**src/rtl/alu_operand_stage.sv**
```systemverilog
// Operand-select pipeline register between decode and the ALU: picks the operand
// sources, optionally forwards from EX/MEM and MEM/WB, and registers them for
// one cycle. Build with ALU_OPERAND_FORWARDING_EN defined to enable forwarding.
module alu_operand_stage (
   input  logic        clk,
   input  logic        rst,
   input  logic        in_valid,
   output logic        in_ready,
   input  logic [4:0]  rs1_addr,
   input  logic [4:0]  rs2_addr,
   input  logic [31:0] rs1_data,
   input  logic [31:0] rs2_data,
   input  logic [31:0] pc,
   input  logic [31:0] imm,
   input  logic        src1_sel,
   input  logic        src2_sel,
   input  logic [3:0]  alu_op,
   input  logic [4:0]  rd_addr,
   input  logic        reg_write,
   input  logic        stall,
   input  logic        flush,
   input  logic [4:0]  exmem_rd,
   input  logic [4:0]  memwb_rd,
   input  logic        exmem_regwrite,
   input  logic        memwb_regwrite,
   input  logic [31:0] exmem_result,
   input  logic [31:0] memwb_result,
   output logic        out_valid,
   output logic [31:0] alu_input1,
   output logic [31:0] alu_input2,
   output logic [3:0]  alu_operation,
   output logic [4:0]  out_rd,
   output logic        out_reg_write,
   output logic [31:0] out_rs2_data
);

   typedef struct packed {
      logic [31:0] a1;
      logic [31:0] a2;
      logic [31:0] rs2;
      logic [3:0]  op;
      logic [4:0]  rd;
      logic        rw;
   } pkt_t;

   pkt_t        q, d;
   logic        vld_q;
   logic [31:0] fwd_rs1, fwd_rs2;

`ifdef ALU_OPERAND_FORWARDING_EN
   // EX/MEM is the younger producer, so it is checked first; x0 never forwards.
   function automatic logic [31:0] fwd(input logic [4:0] a, input logic [31:0] rf);
      if (exmem_regwrite && exmem_rd == a && a != 5'd0)
         return exmem_result;
      else if (memwb_regwrite && memwb_rd == a && a != 5'd0)
         return memwb_result;
      else
         return rf;
   endfunction

   assign fwd_rs1 = fwd(rs1_addr, rs1_data);
   assign fwd_rs2 = fwd(rs2_addr, rs2_data);
`else
   logic unused_fwd;
   assign unused_fwd = ^{exmem_rd, memwb_rd, exmem_regwrite, memwb_regwrite,
                         exmem_result, memwb_result};
   assign fwd_rs1    = rs1_data;
   assign fwd_rs2    = rs2_data;
`endif

   always_comb begin
      d     = '0;
      d.a1  = src1_sel ? pc  : fwd_rs1;
      d.a2  = src2_sel ? imm : fwd_rs2;
      d.rs2 = fwd_rs2;
      d.op  = alu_op;
      d.rd  = rd_addr;
      d.rw  = reg_write;
   end

   // Write-enable is cleared with every invalidation so it can never outlive valid.
   always_ff @(posedge clk) begin
      if (rst) begin
         q     <= '0;
         vld_q <= 1'b0;
      end else if (flush) begin
         vld_q <= 1'b0;
         q.rw  <= 1'b0;
      end else if (!stall) begin
         if (in_valid) begin
            q     <= d;
            vld_q <= 1'b1;
         end else begin
            vld_q <= 1'b0;
            q.rw  <= 1'b0;
         end
      end
   end

   assign in_ready      = !stall;
   assign out_valid     = vld_q;
   assign alu_input1    = q.a1;
   assign alu_input2    = q.a2;
   assign alu_operation = q.op;
   assign out_rd        = q.rd;
   assign out_reg_write = q.rw;
   assign out_rs2_data  = q.rs2;

endmodule

```
**config.mk**
```make
export PLATFORM = ihp-sg13g2
export DESIGN_NAME = alu_operand_stage
export DESIGN_NICKNAME = d
export VERILOG_FILES = /design/src/rtl/alu_operand_stage.sv
export SDC_FILE = /design/constraint.sdc
export NUM_CORES = 1
export LEC_CHECK = 0
export BUFFER_PORTS_ARGS = -buffer_cell sg13g2_buf_4
export CAP_MARGIN = 30
export CORE_ASPECT_RATIO = 0.7
export CORE_MARGIN = 20
export CORE_UTILIZATION = 40
export DETAILED_ROUTE_END_ITERATION = 8
export GPL_ROUTABILITY_DRIVEN = 0
export PLACE_DENSITY_LB_ADDON = 0.05
export SETUP_SLACK_MARGIN = 0.2
export SYNTH_ARGS = -nofsm -noshare
export SYNTH_HDL_FRONTEND = slang
export SYNTH_SLANG_ARGS = --single-unit
```
**constraint.sdc**
```tcl
create_clock -name clk -period 0.9 [get_ports clk]
set_clock_uncertainty 0.1 [all_clocks]
set_input_delay 0.09 -clock clk [delete_from_list [all_inputs] [get_ports clk]]
set_output_delay 0.09 -clock clk [all_outputs]
set_load 0.03 [all_outputs]
```
==> impl_metrics.env, run 1 <==
export IMPL_drive_gt1_frac=0.380
export IMPL_syn_area_um2=9920
export IMPL_overflow=0
export IMPL_yosysSeqAreaShare=0.528
export IMPL_grtUsageTotal=0.111
export IMPL_drv_cap=0
export IMPL_hold_violations=4
export IMPL_place_detailed_hpwl_mm=22.9
export IMPL_dp_slack_ns=-0.141
export IMPL_postPlaceCellArea_um2=14700
export IMPL_viasPerCell=5.19
export IMPL_crit_arrival_ns=0.59
export IMPL_ios=339
export IMPL_finalNetCount=1423
export IMPL_leakage_nw=536
export IMPL_nWellTaps=0
export IMPL_grt_max_degree=17
export IMPL_die_w_um=228
export IMPL_drtPass1Iterations=4
export IMPL_fanout_violations=1
export IMPL_die_y_um=172
export IMPL_grt_busiest_layer="Metal2"
export IMPL_timing_final_ws_setup_ns=0.117
export IMPL_p_total_mw=13.2
export IMPL_ant_nets=0
export IMPL_use_metal2=0.309
export IMPL_place_inst=952
export IMPL_vias=6207
export IMPL_grt_pass1_wl_mm=48.4
export IMPL_final_common_cell="buf_8"
export IMPL_cts_buffers=17
export IMPL_clock_sinks=107
export IMPL_relSlewSlack=0.930
export IMPL_path_class="register to primary output"
export IMPL_use_metal3=0.154
export IMPL_ir_worst_vdd_uv=35700
export IMPL_synth_distinct_cells=19
export IMPL_crit_slowest_cell="dfrbpq_2"
export IMPL_path_buf_inv=1
export IMPL_avgSynthCellArea_um2=18.0
export IMPL_syn_inst=550
export IMPL_use_metal4=0.000460
export IMPL_drc=0
export IMPL_worst_pin_slew_ns=0.176
export IMPL_drt_initial_drc_count=343
export IMPL_max_freq_ghz=1.28
export IMPL_slew_viol_final=0
export IMPL_io_buffers=252
export IMPL_fin_crit_sh=0.870
export IMPL_antenna_found_initial=0
export IMPL_initial_core_util=0.411
export IMPL_diodes=0
export IMPL_clk_latency_ns=0.30
export IMPL_critPathTopFamily="flip-flops"
export IMPL_min_period_ns=0.783
export IMPL_ys_ff_latch=107
export IMPL_worst_setup_path_start_kind="register"
export IMPL_htreeDepth=4
export IMPL_core_area_um2=24100
export IMPL_endpoint_kind="primary output"
export IMPL_std_cell_rows=34
export IMPL_power_per_cell_area_nw_per_um2=656
export IMPL_clk_root_buffer_cell="buf_8"
export IMPL_stdcell_count=1195
export IMPL_clk_pin_slew_ns=0.03
export IMPL_status="finished, violations left"
export IMPL_crit_chain="buf_8"
export IMPL_worstHoldPathType="primary input to register"
export IMPL_cp_slowest_stage_delay_ns=0.21
export IMPL_violations="hold timing, fanout limit"
export IMPL_finalSetupViolCount=0
export IMPL_syn_to_final_growth_pct=102
export IMPL_timing_hold_ws_ns=-0.166
export IMPL_final_cell_mix="buf_8 (169), buf_4 (124), buf_1 (117)"
export IMPL_die_area_um2=39200
export IMPL_wl_mm=34.8
export IMPL_clock_path_buffers=2
export IMPL_ys_warn_count=1
export IMPL_cts_tree="done"
export IMPL_final_area_um2=20100
export IMPL_grt_pass1_vias=6312
export IMPL_rsz0062_at_grt="true"
export IMPL_wl_per_cell_um=29.1
export IMPL_crit_required_ns=0.71
export IMPL_crit_fanout=2
power breakdown:
part	internal (mW)	total, mW	switching (mW)
registers	6.70	6.79	0.0902
clock network	2.68	4.10	1.42
logic	1.41	2.26	0.857
synthesized netlist by cell type:
library cell,instances,area [µm²]
a21oi_1,42,381
buf_4,3,43.5
nor2b_2,1,12.7
dfrbpq_1,107,5240
inv_2,1,7.26
nand3_1,105,953
inv_1,65,354
nor2b_1,2,18.1
nor2_2,1,10.9
buf_2,26,236
a21o_2,1,14.5
tiehi,1,7.26
a22oi_1,1,10.8
buf_8,4,94.3
mux2_1,64,1160
buf_16,7,318
nand2b_1,1,9.07
o21ai_1,105,953
buf_1,13,94.3
routing by layer:
layer | wire, µm | up-vias
Metal4 | 1110 | 4
Metal3 | 13200 | 171
Metal5 | 29 | -
Metal1 | - | 3164
Metal2 | 20400 | 2868
metrics by stage:
step | TNS (ns) | util | hold slack, ns
after floorplan | 0 | - | 0.0949
after global placement | -7.74 | 0.611 | 0.138
after detailed placement | -9.60 | 0.611 | 0.138
after CTS | 0 | 0.799 | -0.184
after global routing | 0 | 0.832 | -0.188
final | 0 | 0.832 | -0.166
worst paths after layout:
path | from | endpoint | slack (ns) | depth (start not counted)
setup / recovery | alu_input2[18] | alu_input2[18] | 0.12 | 1
hold / removal | rst | out_rs2_data[30] | -0.17 | 2
setup reg to reg | alu_input2[22] | alu_input2[22] | 0.13 | 4
hold reg to reg | alu_input1[25] | alu_input1[25] | 0.21 | 2
timing repair:
action                     CTS  global route
setup endpoints to repair  118           202
hold endpoints to repair   103             7
pin swaps                    1            57
gates cloned                 0             0
hold buffers               131             4
setup buffers               56            34
resized for setup          221           113
cell families (layout without fill, tap and decap cells):
family,count (synthesis),in the layout,share of synthesized area
AND/OR/NAND/NOR,110,110,0.101
buffers and inverters,119,658,0.116
flip-flops,107,107,0.528
multiplexers,64,64,0.117
other,1,107,0.000732
AO/OA/AOI/OAI,149,149,0.137
registers in the layout (all words and copies together) (netlist names):
register,cells
out_rd,5
out_valid,1
alu_operation,4
out_rs2_data,32
alu_input1,32
out_reg_write,1
alu_input2,32
cell type report:
cell class / instances / area (µm²)
Timing Repair Buffer: 570 / 9170
Sequential cell: 107 / 5440
Multi-Input combinational cell: 323 / 3530
Clock buffer: 17 / 749
Clock inverter: 5 / 27.2
Tie cell: 107 / 777
Inverter: 66 / 365
Fill cell: 782 / 4060
No activity file was read; power rests on OpenSTA's default activity.
==> run 2, diff against run 1 <==
--- a/config.mk
+++ b/config.mk
@@ -5,6 +5,7 @@
 export SDC_FILE = /design/constraint.sdc
 export NUM_CORES = 1
 export LEC_CHECK = 0
+export ABC_AREA = 1
 export BUFFER_PORTS_ARGS = -buffer_cell sg13g2_buf_4
 export CAP_MARGIN = 30
 export CORE_ASPECT_RATIO = 0.7
==> run 2 against run 1 <==
Against the previous run: the run still ends with hold timing, fanout limit unresolved; first-iteration DRC count is 0.87% higher; critical path depth stayed put; die area is 6.8% higher; synthesized area is 8.5% higher; non-clock buffer count is 8 lower; global-route usage is 0.47 points lower; wire length is 2.1% higher; utilization is 1.3 points lower; critical endpoint is now alu_input1[0]; largest power group unchanged.
==> impl_metrics.env, run 2 <==
export IMPL_grtUsageTotal=0.106
export IMPL_avgSynthCellArea_um2=12.5
export IMPL_reg2reg_from="alu_input2[10]"
export IMPL_clock_path_buffers=2
export IMPL_ios=339
export IMPL_worst_setup_path_start_kind="register"
export IMPL_drt_initial_drc_count=346
export IMPL_yosysSeqAreaShare=0.487
export IMPL_drtPass1Iterations=5
export IMPL_min_period_ns=0.778
export IMPL_stdcell_count=1495
export IMPL_clk_pin_slew_ns=0.03
export IMPL_ir_worst_vdd_uv=10200
export IMPL_nWellTaps=0
export IMPL_io_buffers=252
export IMPL_synth_common_cells="nand2_1 (236), nor2_1 (210), inv_1 (138), dfrbpq_1 (107), o21ai_1 (64)"
export IMPL_path_class="register to primary output"
export IMPL_synth_top_cell_by_area="dfrbpq_1"
export IMPL_worstHoldPathType="primary input to register"
export IMPL_relSlewSlack=0.932
export IMPL_crit_start="alu_input1[0]"
export IMPL_hold_violations=2
export IMPL_path_depth=1
export IMPL_worst_pin_slew_ns=0.171
export IMPL_yosysMostFrequentCell="nand2_1"
export IMPL_place_detailed_hpwl_mm=23.4
export IMPL_antenna_found_initial=0
export IMPL_rsz0062_at_grt="true"
export IMPL_place_inst=1265
export IMPL_r2r_end="alu_input2[10]"
export IMPL_die_area_um2=41800
export IMPL_p_total_mw=13.6
export IMPL_clock_sinks=107
export IMPL_finalSetupViolCount=0
export IMPL_ys_warn_count=1
export IMPL_drv_cap=0
export IMPL_final_cell_mix="nand2_1 (199), nor2_1 (189), buf_8 (165)"
export IMPL_grt_pass1_wl_mm=50.7
export IMPL_r2r_slack_ns=0.18
export IMPL_std_cell_rows=35
export IMPL_ant_nets=0
export IMPL_fillCellCount=1003
export IMPL_initial_core_util=0.415
export IMPL_fanout_violations=1
export IMPL_cp_slowest_stage_delay_ns=0.21
export IMPL_viasPerCell=4.81
export IMPL_crit_required_ns=0.71
export IMPL_overflow=0
export IMPL_path_buf_inv=1
export IMPL_syn_area_um2=10800
export IMPL_final_common_cell="nand2_1"
export IMPL_wl_mm=35.5
export IMPL_wl_per_cell_um=23.7
export IMPL_slew_viol_final=0
export IMPL_syn_inst=858
export IMPL_power_per_cell_area_nw_per_um2=640
export IMPL_vias=7187
export IMPL_r2r_cells=6
export IMPL_drc=0
export IMPL_crit_chain="buf_8"
export IMPL_crit_fanout=2
export IMPL_cts_buffers=17
export IMPL_crit_end="alu_input1[0]"
export IMPL_hold_depth=5
export IMPL_htreeDepth=4
export IMPL_syn_to_final_growth_pct=97.1
export IMPL_drive_gt1_frac=0.359
export IMPL_die_w_um=236
export IMPL_finalNetCount=1723
export IMPL_crit_slowest_cell="dfrbpq_2"
export IMPL_violations="hold timing, fanout limit"
export IMPL_critPathTopFamily="flip-flops"
export IMPL_timing_hold_ws_ns=-0.00647
export IMPL_cts_tree="done"
export IMPL_fin_crit_sh=0.865
export IMPL_grt_pass1_vias=7137
export IMPL_leakage_nw=550
export IMPL_synth_main_ff_cell="dfrbpq_1"
export IMPL_endpoint_kind="primary output"
export IMPL_crit_arrival_ns=0.59
export IMPL_clk_latency_ns=0.29
export IMPL_clk_root_buffer_cell="buf_8"
export IMPL_max_freq_ghz=1.29
export IMPL_synth_area_leaders="dfrbpq_1 (49%), nand2_1 (16%), nor2_1 (14%)"
export IMPL_ys_ff_latch=107
export IMPL_die_y_um=177
export IMPL_diodes=0
export IMPL_grt_max_degree=17
export IMPL_synth_distinct_cells=15
export IMPL_core_area_um2=25900
export IMPL_synth_top_area_frac=0.487
export IMPL_status="finished, violations left"
## run 2: cell count changes after synthesis, sizes merged
cell	delta
a21o	-1
inv	+74
nand2	+237
nand3	-63
mux2	-64
a22oi	-1
nor2	+210
a21oi	-40
o21ai	-41
nor2b	-3
## run 2: cells by family after synthesis
logic type,Yosys count,synth area share
flip-flops,107,0.487
AO/OA/AOI/OAI,66,0.0556
AND/OR/NAND/NOR,491,0.339
buffers and inverters,193,0.118
other,1,0.000674
## run 2: layout make-up
type / count / area, µm² / share of cell area
multi-input combinational: 557 / 4460 / 0.210
sequential: 107 / 5440 / 0.256
clock inverter: 5 / 27.2 / 0.00128
tie: 107 / 777 / 0.0366
timing repair buffer: 562 / 8960 / 0.422
clock buffer: 17 / 749 / 0.0353
inverter: 140 / 806 / 0.0380
## run 2: power by group
part / total, mW / internal, mW / switching, mW
Clock: 4.07 / 2.68 / 1.40
Sequential: 6.93 / 6.80 / 0.124
Combinational: 2.59 / 1.51 / 1.08
## run 2: stage by stage
step,setup WS (ns),setup TNS [ns],utilization,area (µm²)
finish,0.122,0,0.819,21200
CTS,0.0927,0,0.795,20600
global placement,-0.0966,-6.44,0.620,16100
global route,0.0737,0,0.819,21200
floorplan,0.0847,0,-,11600
detailed placement,-0.100,-5.78,0.620,16100
## run 2: worst min-delay path by stage
stage                      start             end  slack [ns]
detailed placement     reg_write   out_reg_write        0.20
CTS                 rs2_data[15]  alu_input2[15]      -0.008
global route        rs1_data[13]  alu_input1[13]     -0.0003
finish               rs2_data[7]   alu_input2[7]      -0.006
floorplan                  stall   out_reg_write         0.1
global placement       out_valid       out_valid        0.19
## run 2: timing repair
item,CTS,global route
setup buffers,45,27
gates resized for setup,214,165
hold endpoints to repair,101,3
setup endpoints to repair,107,181
hold buffers,138,2
pin swaps,0,105
## run 2: per-layer routing
| layer | global-route usage | vias up | wire [µm] | share of wire |
|---|---|---|---|---|
| Metal2 | 0.296 | 3227 | 21200 | 0.60 |
| Metal4 | 0.00316 | 0 | 1430 | 0.040 |
| Metal1 | - | 3779 | - | - |
| Metal3 | 0.144 | 181 | 12800 | 0.36 |
| Metal5 | 0 | - | 0 | 0 |
## run 2: worst min-delay path, stage by stage
cell and delay, ns:
buf_4 0.06, inv_2 0.03, o21ai_1 0.07, nor2_1 0.07, nor2_1 0.04
